===== config.mk =====
export PLATFORM = ihp-sg13g2
export DESIGN_NAME = led_write_port
export DESIGN_NICKNAME = d
export VERILOG_FILES = /design/src/rtl/led_write_port_pkg.sv /design/src/rtl/blink_timer.sv /design/src/rtl/led_write_port.sv
export SDC_FILE = /design/constraint.sdc
export NUM_CORES = 1
export LEC_CHECK = 0
export BUFFER_PORTS_ARGS = -buffer_cell sg13g2_buf_2
export CORE_MARGIN = 25
export CORE_UTILIZATION = 56
export DETAILED_ROUTE_END_ITERATION = 12
export HOLD_SLACK_MARGIN = 0.06
export PLACE_DENSITY = 0.88
export SLEW_MARGIN = 20
export SYNTH_ARGS = -nofsm -noshare
export SYNTH_HDL_FRONTEND = slang
export SYNTH_SLANG_ARGS = --single-unit

===== constraint.sdc =====
create_clock -name clk -period 1.85 [get_ports clk]
set_clock_uncertainty 0.1 [all_clocks]
set_input_delay 0.2775 -clock clk [delete_from_list [all_inputs] [get_ports clk]]
set_output_delay 0.2775 -clock clk [all_outputs]
set_load 0.1 [all_outputs]

===== src/rtl/led_write_port_pkg.sv =====
// -----------------------------------------------------------------------------
// led_write_port_pkg
// Shared memory-map definitions for bus peripherals on the 9-bit address bus:
// bus command encodings, bus widths and the register offsets of the LED port.
//
// Contents:
//   mem_cmd_e   - bus command encoding (2'b11 is unused and decodes as MNONE)
//   ADDR_W      - bus address width
//   DATA_W      - bus data width
//   LED_W       - LED bank width
//   OFS_*       - register offsets relative to a peripheral base address
//   reg_offset  - address minus base, modulo the address space
// -----------------------------------------------------------------------------
package led_write_port_pkg;

   typedef enum logic [1:0] {
      MNONE  = 2'b00,
      MREAD  = 2'b01,
      MWRITE = 2'b10
   } mem_cmd_e;

   localparam int unsigned ADDR_W = 9;
   localparam int unsigned DATA_W = 16;
   localparam int unsigned LED_W  = 8;

   localparam logic [ADDR_W-1:0] OFS_DATA  = 9'd0;
   localparam logic [ADDR_W-1:0] OFS_SET   = 9'd1;
   localparam logic [ADDR_W-1:0] OFS_CLR   = 9'd2;
   localparam logic [ADDR_W-1:0] OFS_TGL   = 9'd3;
   localparam logic [ADDR_W-1:0] OFS_BLINK = 9'd4;

   // Wraps modulo 2**ADDR_W, so a block placed near the top of the map still
   // decodes consistently with base + offset arithmetic.
   function automatic logic [ADDR_W-1:0] reg_offset(input logic [ADDR_W-1:0] addr,
                                                     input logic [ADDR_W-1:0] base);
      return addr - base;
   endfunction

endpackage


===== src/rtl/blink_timer.sv =====
// -----------------------------------------------------------------------------
// blink_timer
// Free-running prescaler counting 0..BLINK_DIV-1 that inverts a phase flop
// each time it wraps. A synchronous clear restarts both at zero and takes
// priority over a wrap in the same cycle.
//
// Parameters:
//   BLINK_DIV - clock cycles per phase half-period (minimum 2)
// Ports:
//   clk     - clock, rising edge
//   reset_n - asynchronous active-low reset
//   clear   - synchronous restart of prescaler and phase
//   phase   - current blink phase
//   tick    - high in the last cycle of a half-period (prescaler about to wrap)
// -----------------------------------------------------------------------------
module blink_timer #(
   parameter int unsigned BLINK_DIV = 25000000
) (
   input  logic clk,
   input  logic reset_n,
   input  logic clear,
   output logic phase,
   output logic tick
);

   localparam int unsigned     CNT_W    = $clog2(BLINK_DIV);
   localparam logic [CNT_W-1:0] CNT_LAST = CNT_W'(BLINK_DIV - 1);
   localparam logic [CNT_W-1:0] CNT_ONE  = CNT_W'(1);

   logic [CNT_W-1:0] r_cnt;
   logic [CNT_W-1:0] w_cnt_d;
   logic             r_phase;
   logic             w_phase_d;
   logic             w_tick;

   assign w_tick = (r_cnt == CNT_LAST);

   always_comb begin
      w_cnt_d   = r_cnt + CNT_ONE;
      w_phase_d = r_phase;
      if (clear) begin
         w_cnt_d   = '0;
         w_phase_d = 1'b0;
      end else if (w_tick) begin
         w_cnt_d   = '0;
         w_phase_d = ~r_phase;
      end
   end

   always_ff @(posedge clk or negedge reset_n) begin
      if (!reset_n) begin
         r_cnt   <= '0;
         r_phase <= 1'b0;
      end else begin
         r_cnt   <= w_cnt_d;
         r_phase <= w_phase_d;
      end
   end

   assign phase = r_phase;
   assign tick  = w_tick;

endmodule


===== src/rtl/led_write_port.sv =====
// -----------------------------------------------------------------------------
// led_write_port
// Memory-mapped LED bank. Five registers at BASE_ADDR+0..+4:
//   +0 DATA  (R/W) load led_reg
//   +1 SET   (W)   led_reg |= wd
//   +2 CLR   (W)   led_reg &= ~wd
//   +3 TGL   (W)   led_reg ^= wd
//   +4 BLINK (R/W) load blink_mask, restart blink timer
// LEDs whose blink_mask bit is set are inverted while the blink phase is high.
//
// Parameters:
//   BASE_ADDR - address of the DATA register
//   BLINK_DIV - clock cycles per blink half-period (minimum 2)
// Ports:
//   clk         - clock, rising edge
//   reset_n     - asynchronous active-low reset
//   mem_cmd     - bus command (MNONE/MREAD/MWRITE, 2'b11 ignored)
//   mem_addr    - bus address
//   write_data  - bus write data, bits [7:0] used
//   read_data   - readback value, meaningful while read_enable is high
//   read_enable - claims the shared read bus (combinational)
//   wr_ack      - registered pulse the cycle after an accepted write
//   LEDR        - registered LED drive
// -----------------------------------------------------------------------------
module led_write_port
   import led_write_port_pkg::*;
#(
   parameter logic [8:0]  BASE_ADDR = 9'h100,
   parameter int unsigned BLINK_DIV = 25000000
) (
   input  logic        clk,
   input  logic        reset_n,
   input  logic [1:0]  mem_cmd,
   input  logic [8:0]  mem_addr,
   input  logic [15:0] write_data,
   output logic [15:0] read_data,
   output logic        read_enable,
   output logic        wr_ack,
   output logic [7:0]  LEDR
);

   logic [ADDR_W-1:0] w_off;
   logic [LED_W-1:0]  w_wd;
   logic              w_is_write;
   logic              w_is_read;
   logic              w_wr_hit;
   logic              w_blink_clr;
   logic              w_unused_wd;

   logic [LED_W-1:0]  r_led;
   logic [LED_W-1:0]  w_led_d;
   logic [LED_W-1:0]  r_mask;
   logic [LED_W-1:0]  w_mask_d;
   logic              r_wr_ack;
   logic [LED_W-1:0]  r_ledr;

   logic              w_phase;
   logic              w_tick;
   logic              w_phase_d;

   // ---------------------------------------------------------------------------
   // Address / command decode
   // ---------------------------------------------------------------------------
   assign w_off       = reg_offset(mem_addr, BASE_ADDR);
   assign w_wd        = write_data[LED_W-1:0];
   assign w_unused_wd = ^write_data[DATA_W-1:LED_W];
   assign w_is_write  = (mem_cmd == MWRITE);
   assign w_is_read   = (mem_cmd == MREAD);
   assign w_wr_hit    = w_is_write && (w_off <= OFS_BLINK);
   assign w_blink_clr = w_wr_hit && (w_off == OFS_BLINK);

   // ---------------------------------------------------------------------------
   // Register next-state
   // ---------------------------------------------------------------------------
   always_comb begin
      w_led_d  = r_led;
      w_mask_d = r_mask;
      if (w_wr_hit) begin
         case (w_off)
            OFS_DATA:  w_led_d  = w_wd;
            OFS_SET:   w_led_d  = r_led | w_wd;
            OFS_CLR:   w_led_d  = r_led & ~w_wd;
            OFS_TGL:   w_led_d  = r_led ^ w_wd;
            OFS_BLINK: w_mask_d = w_wd;
            default:   ;
         endcase
      end
   end

   // ---------------------------------------------------------------------------
   // Blink timer
   // ---------------------------------------------------------------------------
   blink_timer #(
      .BLINK_DIV (BLINK_DIV)
   ) u_blink_timer (
      .clk     (clk),
      .reset_n (reset_n),
      .clear   (w_blink_clr),
      .phase   (w_phase),
      .tick    (w_tick)
   );

   // Phase the timer will hold after this edge; LEDR is built from next-state
   // values so it matches the registers it is derived from.
   assign w_phase_d = !w_blink_clr && (w_phase ^ w_tick);

   // ---------------------------------------------------------------------------
   // State
   // ---------------------------------------------------------------------------
   always_ff @(posedge clk or negedge reset_n) begin
      if (!reset_n) begin
         r_led    <= '0;
         r_mask   <= '0;
         r_wr_ack <= 1'b0;
         r_ledr   <= '0;
      end else begin
         r_led    <= w_led_d;
         r_mask   <= w_mask_d;
         r_wr_ack <= w_wr_hit;
         r_ledr   <= w_led_d ^ (w_mask_d & {LED_W{w_phase_d}});
      end
   end

   // ---------------------------------------------------------------------------
   // Readback (combinational, zero latency)
   // ---------------------------------------------------------------------------
   assign read_enable = w_is_read && ((w_off == OFS_DATA) || (w_off == OFS_BLINK));

   always_comb begin
      read_data = '0;
      if (w_off == OFS_DATA) begin
         read_data = {8'h00, r_led};
      end else if (w_off == OFS_BLINK) begin
         read_data = {8'h00, r_mask};
      end
   end

   assign wr_ack = r_wr_ack;
   assign LEDR   = r_ledr;

endmodule


## Word-level counts from Yosys, hierarchy flattened

Index checks and enable logic that the tools add are counted.

- Add/subtract/negate cells: 2
- Multipliers: 0
- Div/mod/pow operators: 0
- Order comparisons: 1
- Equality and inequality tests: 7
- Shift-type cells: 0
- Multiplexer cells: 10
- Bitwise gates (word level): 8
- Reductions and logical operators: 8

Operators with widths:

| kind | count |
|---|---|
| $mux W25 | 2 |
| $mux W8 | 4 |
| $pmux W8 S4 | 1 |
| $add A25 B1 Y25 const B | 1 |
| $eq A25 B25 Y1 const B | 1 |
| $eq A9 B2 Y1 const B | 2 |
| $and A8 B8 Y8 | 2 |
| $mux W16 | 1 |
| $xor A8 B8 Y8 | 2 |
| $eq A9 B1 Y1 const B | 1 |
| $eq A9 B3 Y1 const B | 1 |
| $le A9 B3 Y1 const B | 1 |
| $logic_not A9 Y1 | 1 |
| $sub A9 B9 Y9 const B | 1 |
| $not A8 Y8 | 1 |
| $or A8 B8 Y8 | 1 |
| $logic_and A1 B1 Y1 | 4 |
| $eq A2 B1 Y1 const B | 1 |
| $eq A2 B2 Y1 const B | 1 |
| $mux W1 | 2 |
| $reduce_bool A2 Y1 | 1 |
| $logic_not A1 Y1 | 1 |
| $logic_or A1 B1 Y1 | 1 |
| $not A1 Y1 | 1 |
| $xor A1 B1 Y1 | 1 |

- Flip-flop bits (word level): 51
- Bits in latches: 0
- Bits in writable memories: 0
- Memory bits (read-only): 0
- Bits of input ports: 29
- Output and inout port bits: 26
- Logic and storage cells: 42
- Memories: 0

## Depth between registers and ports, before layout

Gate-level depths: netlist of the first run.

- Depth in word-level cells: 8
- Depth in mapped cells: 7
- Gate-level depth less buffers: 5

## By module

From an unflattened synthesis of the first run, not the netlist that was laid out.

- Cell total of the unflattened synthesis: 298
- Area total of the unflattened synthesis: 5,142.0 um^2

By module, submodules not included:

| module | times used | cells each | area each (um^2) | sequential area each (um^2) |
|---|---|---|---|---|
| blink_timer | 1 | 153 | 2,658.1 | 1,273.7 |
| led_write_port | 1 | 145 | 2,483.9 | 1,224.7 |

## Worst setup path before layout of the first run

OpenSTA, ideal clock, no wires.

- Path type: input to output
- Start point: input port mem_addr[6]
- End point: output port read_enable
- Arrival: 1.912 ns
- Data required time: 1.472 ns
- Setup slack: -0.440 ns
- Cell stages on the path: 7
- Buffers on the path: 3
- Cell sequence: or4_1 -> buf_4 -> or2_1 -> buf_4 -> or2_1 -> buf_1 -> nor3_1

- Longest elaborated chain between the ends: 4
- Elaborated cells between the ends (all ways): 5
- Classes of those cells: 1 x add/sub; 1 x eq/ne; 3 x reduce/logical

Ends and longest elaborated chain:

| item | line | RTL |
|---|---|---|
| start, declared | led_write_port.sv:34 | `input logic [8:0] mem_addr,` |
| $sub A9 B9 Y9 * | led_write_port_pkg.sv:36 | `return addr - base;` |
| $eq A9 B3 Y1 or $logic_not A9 Y1 (tied branches) | led_write_port.sv:127 | `assign read_enable = w_is_read && ((w_off == OFS_DATA) \|\| (w_off == OFS_BLINK));` |
| $logic_or A1 B1 Y1 * | led_write_port.sv:127 |  |
| $logic_and A1 B1 Y1 * | led_write_port.sv:127 |  |
| end, declared | led_write_port.sv:37 | `output logic read_enable,` |

Every way passes the cells marked *; elsewhere a longest branch is shown, timed or not.

## Final worst setup path of the first run

- Start point: register u_blink_timer.r_cnt[0]
- End point: register r_ledr[1], in the netlist LEDR[1]

- Longest elaborated chain between the ends: 5

Ends and longest elaborated chain:

| item | line | RTL |
|---|---|---|
| start, declared | blink_timer.sv:30 | `logic [CNT_W-1:0] r_cnt;` |
| start signal, assigned | blink_timer.sv:55 | `r_cnt <= w_cnt_d;` |
| $eq A25 B25 Y1 | blink_timer.sv:36 | `assign w_tick = (r_cnt == CNT_LAST);` |
| $xor A1 B1 Y1 | led_write_port.sv:105 | `assign w_phase_d = !w_blink_clr && (w_phase ^ w_tick);` |
| $logic_and A1 B1 Y1 | led_write_port.sv:105 |  |
| $and A8 B8 Y8 | led_write_port.sv:120 | `r_ledr <= w_led_d ^ (w_mask_d & {LED_W{w_phase_d}});` |
| $xor A8 B8 Y8 | led_write_port.sv:120 |  |
| end signal, assigned | led_write_port.sv:120 |  |
| end, declared | led_write_port.sv:55 | `logic [LED_W-1:0] r_ledr;` |

Every way passes these cells.
A chain may end at the register's enable or synchronous reset.

==> results of run 1 <==
## routing by layer
metal   up-vias  GRT usage
Metal1     1243          -
Metal3       83     0.0991
Metal5        -          0
Metal4        3   0.000641
Metal2     1116      0.173
## how the worst max path moves through the flow
| stage | end |
|---|---|
| final | LEDR[1]$_DFF_PN0_ |
| after global routing | LEDR[1]$_DFF_PN0_ |
| after CTS | LEDR[1]$_DFF_PN0_ |
| after detailed placement | LEDR[1]$_DFF_PN0_ |
| after global placement | read_data[4] |
| after floorplan | read_data[0] |
## worst register-to-register path, stage delays in order, from the launching register on
cell and delay [ps]:
dfrbpq_1 240, nand4_1 290, nor4_2 240, and4_1 220
buf_1 230, o21ai_1 130, xnor2_1 110
## synthesized netlist by cell type (3+ instances only)
master,n
nand2b_1,6
o21ai_1,16
and2_1,3
or2_1,6
nand3_1,8
or3_1,8
nor4_2,3
buf_1,17
or4_1,3
nor3_1,6
inv_1,15
xor2_1,6
nand4_1,19
a21o_1,8
and4_1,3
buf_4,6
a21oi_1,10
xnor2_1,25
nor2b_1,19
dfrbpq_1,51
nor2_1,45
nand2_1,21
nor4_1,8
## metrics by stage
step / hold WS (ps) / cells
6_report: 151 / 389
5_1_grt: 121 / 389
4_1_cts: 136 / 389
3_5_place_dp: 221 / 375
3_3_place_gp: 204 / 375
2_1_floorplan: 183 / 330
## registers in the layout, summed over array words and instances, names as in the netlist
signal               flops
u_blink_timer.r_cnt     25
LEDR                     8
r_led                    8
r_mask                   8
u_blink_timer.phase      1
wr_ack                   1
## repair_timing
item	CTS	global route
gates resized for setup	0	1
hold buffers	0	0
endpoints found under the setup margin	0	7
## report_power, final
part	internal [W]	switching, W
Combinational	0.0000993	0.000155
Clock	0.000188	0.000243
Sequential	0.00157	0.0000701
Total	0.00186	0.000468
## area by class of cell
type / count / area share
tie: 8 / 0.00959
multi-input combinational: 231 / 0.393
sequential: 51 / 0.413
inverter: 15 / 0.0135
timing repair buffer: 70 / 0.145
clock buffer: 9 / 0.0216
clock inverter: 5 / 0.00450
## logic make-up after synthesis
kind of cell,count (synthesis),synth area share
AO/OA/AOI/OAI,35,0.0680
AND/OR/NAND/NOR,164,0.297
other,1,0.00140
buffers and inverters,40,0.0600
flip-flops,51,0.483
multiplexers,1,0.00351
XOR/XNOR,31,0.0870
==> results.json, run 1 <==
{
  "peakVddDrop_mv": 1.67,
  "routed-wl-metal3_um": 4180,
  "antenna_found_initial": 0,
  "place_ws_ps": 144,
  "clk_root_buffer_cell": "buf_4",
  "ff2ff_path_depth": 6,
  "metal4_length_um": 418,
  "crit_family": "simple AND/OR/NAND/NOR gates",
  "viasPerCell": 6.29,
  "gp_congestion": 0.554,
  "regToRegSetupSlack_ps": 170,
  "crit_type": "reg -> reg",
  "cellLeakagePower_nw": 225,
  "ant_nets": 0,
  "synth_area_leaders": "dfrbpq_1, xnor2_1, nor2_1",
  "dp_hpwl_um": 7730,
  "crit_fanout": 8,
  "drive_above_1_share": 0.149,
  "crit_buf_inv": 1,
  "path_cells": "nand4_1 -> nor4_2 -> and4_1 -> buf_1 -> o21ai_1 -> xnor2_1",
  "dieArea_mm2": 0.0214,
  "grtUsageTotal": 0.0660,
  "ys.flop_type": "dfrbpq_1",
  "min-delay-start": "write_data[2]",
  "finalNetCount": 415,
  "fmax_mhz": 594,
  "initial_core_util": 0.573,
  "layout_common_cells": "dfrbpq_1, nor2_1, buf_2",
  "final_util": 0.671,
  "drc": 0,
  "slew_headroom": 0.849,
  "design_area_mm2": 0.00605,
  "r2r-end": "LEDR[1]$_DFF_PN0_",
  "worstPathArrival_ps": 1690,
  "status": "complete, no violations",
  "ys_ff_latch": 51,
  "crit_path_start_kind": "flop",
  "pin_count": 55,
  "areaGrowthSynthToFinish_pct": 17.0,
  "total_power_w": 0.00233,
  "holdPathStages": 2,
  "dr.first_iter.drc_count": 259,
  "wl_per_cell_um": 25.4,
  "worst_path_max_delay_cell": "nand4_1",
  "grt_max_degree": 9,
  "nWellTaps": 0,
  "die_h_um": 146,
  "finalHoldViolations": 0,
  "seq_area_frac_synth": 0.483,
  "cpPeakStageDelay_ps": 290,
  "period_needed_ps": 1680,
  "clockBufferDepth": 2,
  "drv_fanout": 0,
  "synthCells": 323,
  "grt_pass1_vias": 2500,
  "ff_latch_area_mm2": 0.00250,
  "postCtsSetupBuffers": 0,
  "cts_tree": "built",
  "layout_commonest_cell": "dfrbpq_1",
  "clock_latency_ps": 230,
  "synth_top_area_frac": 0.483,
  "cts_sinks": 51,
  "top_layer_used": "Metal5",
  "yosysTopAreaCell": "dfrbpq_1",
  "die_x_um": 146,
  "r2r-start": "u_blink_timer.r_cnt[0]$_DFF_PN0_",
  "worst_hold_path.endpoint": "r_mask[2]$_DFF_PN0_",
  "wl_um": 9890,
  "cp_num_cells": 6,
  "required_ps": 1860,
  "grt_pass1_wl_um": 16100,
  "nFillCells": 430,
  "maxCapViolCount": 0,
  "cp-end-kind": "flop",
  "slew_violations": 0,
  "h-tree-depth": 3,
  "hold_path.class": "in -> reg",
  "clk_pin_slew_ps": 50,
  "tightest_slew_ps": 378,
  "syn_avg_cell_area_um2": 16.0,
  "drt_first_pass_iters": 4,
  "portBuffers": 38,
  "drt-metal2-wl_um": 5260,
  "syn_area_mm2": 0.00517,
  "num_antenna_cells": 0,
  "critPathLaunch": "u_blink_timer.r_cnt[0]$_DFF_PN0_",
  "fin_crit_sh": 0.910,
  "cts-buffers-inserted": 9,
  "setup_viol": 0,
  "rows": 25,
  "multi_input_area_mm2": 0.00238,
  "setup-tns-final_ps": 0,
  "grt_overflow_total": 0,
  "core_mm2": 0.00903,
  "grt_setup_unrepaired": "false",
  "yosysUniqueCellTypes": 31,
  "placed_cell_area_mm2": 0.00588,
  "powerDensity_mw_per_mm2": 384,
  "vias": 2445,
  "ys.warnings.count": 1,
  "fin_ws_ps": 167
}
No activity file was read; power rests on OpenSTA's default activity.
==> inputs of run 2 (changes only) <==
--- a/config.mk
+++ b/config.mk
@@ -5,9 +5,10 @@
 export SDC_FILE = /design/constraint.sdc
 export NUM_CORES = 1
 export LEC_CHECK = 0
-export BUFFER_PORTS_ARGS = -buffer_cell sg13g2_buf_2
+export ABC_AREA = 1
+export BUFFER_PORTS_ARGS = -buffer_cell sg13g2_buf_4
 export CORE_MARGIN = 25
-export CORE_UTILIZATION = 56
+export CORE_UTILIZATION = 55
 export DETAILED_ROUTE_END_ITERATION = 12
 export HOLD_SLACK_MARGIN = 0.06
 export PLACE_DENSITY = 0.88
==> results.json, run 2 <==
{
  "die_h_um": 142,
  "synth.most_common_cell": "dfrbpq_1",
  "hold_path.class": "in -> reg",
  "drv_fanout": 0,
  "total_power_w": 0.00228,
  "vias": 2175,
  "cts-buffers-inserted": 9,
  "synthTopCellsByCount": "dfrbpq_1, nor2_1, nand2_1",
  "cellLeakagePower_nw": 184,
  "initial_core_util": 0.583,
  "synth_area_leaders": "dfrbpq_1, nor2_1, nand2_1",
  "crit_path_start_kind": "flop",
  "cp-end-kind": "flop",
  "ff_latch_area_mm2": 0.00250,
  "syn_avg_cell_area_um2": 15.2,
  "setup-tns-final_ps": 0,
  "dp_hpwl_um": 6830,
  "antenna_found_initial": 0,
  "ys.flop_type": "dfrbpq_1",
  "fmax_mhz": 595,
  "grtUsageTotal": 0.0614,
  "crit_buf_inv": 2,
  "die_x_um": 142,
  "h-tree-depth": 3,
  "synth_top_area_frac": 0.541,
  "routed-wl-metal3_um": 3720,
  "syn_area_mm2": 0.00462,
  "slew_violations": 0,
  "crit_type": "reg -> reg",
  "synthCells": 304,
  "ff2ff_path_depth": 12,
  "layout_common_cells": "dfrbpq_1, buf_4, nor2_1, nand2_1, inv_1",
  "cts_tree": "built",
  "powerDensity_mw_per_mm2": 411,
  "peakVddDrop_mv": 5.99,
  "nWellTaps": 0,
  "pin_count": 55,
  "clk_root_buffer_cell": "buf_4",
  "layout_commonest_cell": "dfrbpq_1",
  "grt_setup_unrepaired": "false",
  "nFillCells": 370,
  "slew_headroom": 0.908,
  "path_cells": "inv_8 -> nor3_2 -> nand4_1 -> nor3_2 -> nand3_1 -> nor2_1 -> inv_1 -> nor3_2 -> nand2_1 -> nor2_1 -> nor2_1 -> nor3_1",
  "clockBufferDepth": 2,
  "crit_family": "simple AND/OR/NAND/NOR gates",
  "crit_fanout": 3,
  "grt_pass1_wl_um": 13700,
  "wl_um": 8490,
  "clock_latency_ps": 230,
  "rows": 23,
  "metal4_length_um": 214,
  "cpPeakStageDelay_ps": 250,
  "viasPerCell": 5.68,
  "ant_nets": 0,
  "required_ps": 1850,
  "yosysTopAreaCell": "dfrbpq_1",
  "core_mm2": 0.00793,
  "wl_per_cell_um": 22.2,
  "whs_ps": 141,
  "holdPathStages": 3,
  "yosysUniqueCellTypes": 20,
  "setup_viol": 0,
  "dieArea_mm2": 0.0201,
  "dr.first_iter.drc_count": 146,
  "dp.cells": 369,
  "areaGrowthSynthToFinish_pct": 20.0,
  "drive_above_1_share": 0.162,
  "drt_first_pass_iters": 4,
  "num_antenna_cells": 0,
  "top_register": "u_blink_timer.r_cnt",
  "grt_max_degree": 9,
  "status": "complete, no violations",
  "fin_crit_sh": 0.909,
  "portBuffers": 38,
  "maxCapViolCount": 0,
  "worst_path_max_delay_cell": "dfrbpq_1",
  "gp_congestion": 0.550,
  "finalNetCount": 409,
  "clk_pin_slew_ps": 50,
  "largest_reg_flops": 25,
  "grt_pass1_vias": 2204,
  "ys.warnings.count": 1,
  "cp_num_cells": 12,
  "worstPathArrival_ps": 1680,
  "multi_input_area_mm2": 0.00183,
  "grt_overflow_total": 0,
  "tightest_slew_ps": 231,
  "drc": 0,
  "ys_ff_latch": 51,
  "period_needed_ps": 1680,
  "instances_no_fill": 383,
  "finalHoldViolations": 0,
  "seq_area_frac_synth": 0.541,
  "cts_sinks": 51,
  "drt-metal2-wl_um": 4530
}
run 2: worst reg2reg max path: cells and delay by family (launching register included):
family | cells | stage delay (ps)
and+or+nand+nor | 10 | 1090
DFF | 1 | 250
buffers and inverters | 2 | 110
run 2: power breakdown:
group          switching (W)  internal (W)
combinational       0.000136     0.0000814
sequential         0.0000551       0.00158
clock               0.000239      0.000187
total               0.000430       0.00185
run 2: layout make-up:
cell class | count | area share
Inverter | 36 | 0.0376
Clock buffer | 9 | 0.0236
Tie cell | 8 | 0.0105
Multi-Input combinational cell | 203 | 0.330
Sequential cell | 51 | 0.451
Clock inverter | 5 | 0.00491
Timing Repair Buffer | 71 | 0.143
run 2: kinds of logic (layout without fill, tap and decap cells):
logic type                Yosys count  in the layout  synth area share
buffers and inverters              49            121            0.0656
other                               1              8           0.00157
and+or+nand+nor                   146            146             0.264
xor gates and xnor gates            8              8            0.0251
DFF                                51             51             0.541
AOI/OAI and AO/OA                  49             49             0.103
run 2: per-stage QoR:
stage | worst slack (ps) | cell area, µm² | utilization
2_1_floorplan | 47.2 | 4680 | -
3_3_place_gp | 131 | 5380 | 0.678
3_5_place_dp | 93.4 | 5380 | 0.678
4_1_cts | 88.1 | 5540 | 0.698
5_1_grt | 26.7 | 5540 | 0.699
6_report | 169 | 5540 | 0.699
run 2: final timing paths:
path	from	to	slack, ps
max in group asynchronous	reset_n	u_blink_timer.r_cnt[14]$_DFF_PN0_	1000
min reg2reg	u_blink_timer.r_cnt[0]$_DFF_PN0_	u_blink_timer.r_cnt[0]$_DFF_PN0_	190
max	u_blink_timer.r_cnt[2]$_DFF_PN0_	u_blink_timer.r_cnt[18]$_DFF_PN0_	170
min	write_data[3]	r_mask[3]$_DFF_PN0_	140
min in group asynchronous	reset_n	r_led[3]$_DFF_PN0_	150
max reg2reg	u_blink_timer.r_cnt[2]$_DFF_PN0_	u_blink_timer.r_cnt[18]$_DFF_PN0_	170
run 2: timing repair:
| item | 4_1_cts | 5_1_grt |
|---|---|---|
| hold buffers | 0 | 0 |
| setup buffers | 0 | 0 |
| resized for setup | 0 | 1 |
| setup endpoints to repair | 0 | 7 |
run 2: layer usage:
metal | up-vias | part of all wire | track usage
Metal1 | 1173 | - | -
Metal2 | 954 | 0.53 | 0.157
Metal3 | 46 | 0.44 | 0.0959
Metal4 | 2 | 0.025 | 0
Metal5 | - | 0.0026 | 0
==> inputs of run 3 (changes only) <==
--- a/config.mk
+++ b/config.mk
@@ -7,11 +7,13 @@
 export LEC_CHECK = 0
 export ABC_AREA = 1
 export BUFFER_PORTS_ARGS = -buffer_cell sg13g2_buf_4
+export CAP_MARGIN = 20
 export CORE_MARGIN = 25
 export CORE_UTILIZATION = 55
 export DETAILED_ROUTE_END_ITERATION = 12
 export HOLD_SLACK_MARGIN = 0.06
 export PLACE_DENSITY = 0.88
+export REMOVE_ABC_BUFFERS = 1
 export SLEW_MARGIN = 20
 export SYNTH_ARGS = -nofsm -noshare
 export SYNTH_HDL_FRONTEND = slang
==> results.json, run 3 (synthesized netlist as in run 2, its figures left out) <==
{
  "grt_pass1_wl_um": 14300,
  "fin_ws_ps": 83.5,
  "num_antenna_cells": 0,
  "finalHoldViolations": 0,
  "portBuffers": 38,
  "p_sw_frac": 0.187,
  "drc": 0,
  "netSwitchingPower_w": 0.000427,
  "setup_viol": 0,
  "clkPwrFrac": 0.183,
  "dieArea_mm2": 0.0201,
  "fmax_mhz": 566,
  "viasPerCell": 5.75,
  "ant_nets": 0,
  "cp-end-kind": "flop",
  "largest_reg_flops": 25,
  "initial_core_util": 0.583,
  "wl_um": 8990,
  "grt_setup_unrepaired": "true",
  "die_x_um": 142,
  "areaGrowthSynthToFinish_pct": 21.6,
  "status": "complete, no violations",
  "drv_fanout": 0,
  "crit_fanout": 4,
  "clk_root_buffer_cell": "buf_4",
  "design_area_mm2": 0.00562,
  "r2r-end": "u_blink_timer.r_cnt[24]$_DFF_PN0_",
  "grt_max_degree": 9,
  "critical_path.endpoint": "u_blink_timer.r_cnt[24]$_DFF_PN0_",
  "dr.first_iter.drc_count": 238,
  "dp_hpwl_um": 7220,
  "layout_commonest_cell": "dfrbpq_1",
  "r2r-start": "u_blink_timer.r_cnt[0]$_DFF_PN0_",
  "p_int_w": 0.00185,
  "powerDensity_mw_per_mm2": 406,
  "clock_latency_ps": 230,
  "layout_common_cells": "dfrbpq_1, nor2_1, nand2_1",
  "slew_violations": 0,
  "crit_path_start_kind": "flop",
  "ff2ff_path_depth": 11,
  "slew_headroom": 0.907,
  "clk_pin_slew_ps": 50,
  "nWellTaps": 0,
  "drt_first_pass_iters": 4,
  "regToRegSetupSlack_ps": 80,
  "nFillCells": 370,
  "worstPathArrival_ps": 1780,
  "wl_per_cell_um": 23.2,
  "pin_count": 55,
  "drive_above_1_share": 0.175,
  "hold_path.class": "in -> async",
  "clockBufferDepth": 2,
  "place_ws_ps": 84.8,
  "comb_power_share": 0.098,
  "grt_pass1_vias": 2286,
  "period_needed_ps": 1770,
  "peakVddDrop_mv": 4.48,
  "postCtsHoldBufs": 0,
  "grtUsageTotal": 0.0639,
  "cts_tree": "built",
  "power_frac_seq": 0.719,
  "finalNetCount": 414,
  "die_h_um": 142,
  "maxCapViolCount": 0,
  "fin_crit_sh": 0.955,
  "h-tree-depth": 3,
  "tightest_slew_ps": 234,
  "crit_type": "reg -> reg",
  "required_ps": 1860,
  "rows": 23,
  "cellLeakagePower_nw": 180,
  "placed_cell_area_mm2": 0.00536,
  "gp_congestion": 0.497,
  "core_mm2": 0.00793,
  "vias": 2232,
  "cts-buffers-inserted": 9,
  "critPathLaunch": "u_blink_timer.r_cnt[0]$_DFF_PN0_",
  "cts_sinks": 51,
  "antenna_found_initial": 0,
  "top_register": "u_blink_timer.r_cnt",
  "grt_overflow_total": 0
}
## run 3: cell types whose count changed in the layout (fill, tap and decap cells not counted)
cell      previous run  this run
buf_4               47        44
buf_2                0         3
dfrbpq_1            51        48
buf_8                0         3
buf_1               33        35
dfrbpq_2             0         3
## run 3: power groups by stage
stage	registers [W]	clock network [W]	logic, W
after floorplan	0.00166	0	0.000121
after global placement	0.00165	0	0.000209
after detailed placement	0.00165	0	0.000220
after CTS	0.00163	0.000432	0.000221
after global routing	0.00165	0.000476	0.000245
final	0.00164	0.000417	0.000222
## run 3: worst min path at each step
stage	from	to	slack, ps	cells past startpoint
5_1_grt	reset_n	r_led[6]$_DFF_PN0_	110	1
3_3_place_gp	u_blink_timer.r_cnt[0]$_DFF_PN0_	u_blink_timer.r_cnt[0]$_DFF_PN0_	170	1
3_5_place_dp	u_blink_timer.r_cnt[22]$_DFF_PN0_	u_blink_timer.r_cnt[22]$_DFF_PN0_	200	2
2_1_floorplan	u_blink_timer.r_cnt[0]$_DFF_PN0_	u_blink_timer.r_cnt[0]$_DFF_PN0_	160	1
4_1_cts	reset_n	r_led[6]$_DFF_PN0_	130	1
6_report	reset_n	r_led[6]$_DFF_PN0_	140	1
## run 3: area by class of cell
cell class,count,area (µm²),area share
tie cells,8,58.1,0.0103
inverters,36,209,0.0371
clock buffers,9,131,0.0233
clock inverters,5,27.2,0.00484
multi-input cells,203,1830,0.326
repair buffers,76,860,0.153
flip-flops and latches,51,2500,0.446
## run 3: through the flow
stage | power, W | utilization | TNS [ps] | hold WS, ps | cells
CTS | 0.00229 | 0.696 | 0 | 129 | 382
floorplan | 0.00178 | - | -1890 | 158 | 298
detailed placement | 0.00187 | 0.676 | 0 | 196 | 368
global route | 0.00237 | 0.708 | -74.4 | 111 | 388
finish | 0.00228 | 0.708 | 0 | 142 | 388
global placement | 0.00186 | 0.676 | 0 | 168 | 368
## run 3: worst max-delay path, stage by stage, from the launching register on
cell	delay, ps
dfrbpq_2	200
nand2_2	70
nor3_2	90
nand4_1	200
nor3_2	140
nand3_1	150
nor3_2	110
nand3_1	160
nor3_2	200
nand2_2	100
nand2_2	40
nor2b_2	90
## run 3: layer usage
metal / global-route usage / part of all wire / wire, µm / vias to the layer above
Metal5: 0 / 0.0019 / 17 / -
Metal4: 0 / 0.031 / 281 / 2
Metal3: 0.0870 / 0.37 / 3320 / 65
Metal2: 0.180 / 0.60 / 5380 / 991
Metal1: - / - / - / 1174
## run 3: repair_timing
action / 4_1_cts / 5_1_grt
gates resized for setup: 0 / 11
hold endpoints to repair: 0 / 0
setup buffers: 0 / 6
endpoints found under the setup margin: 0 / 11
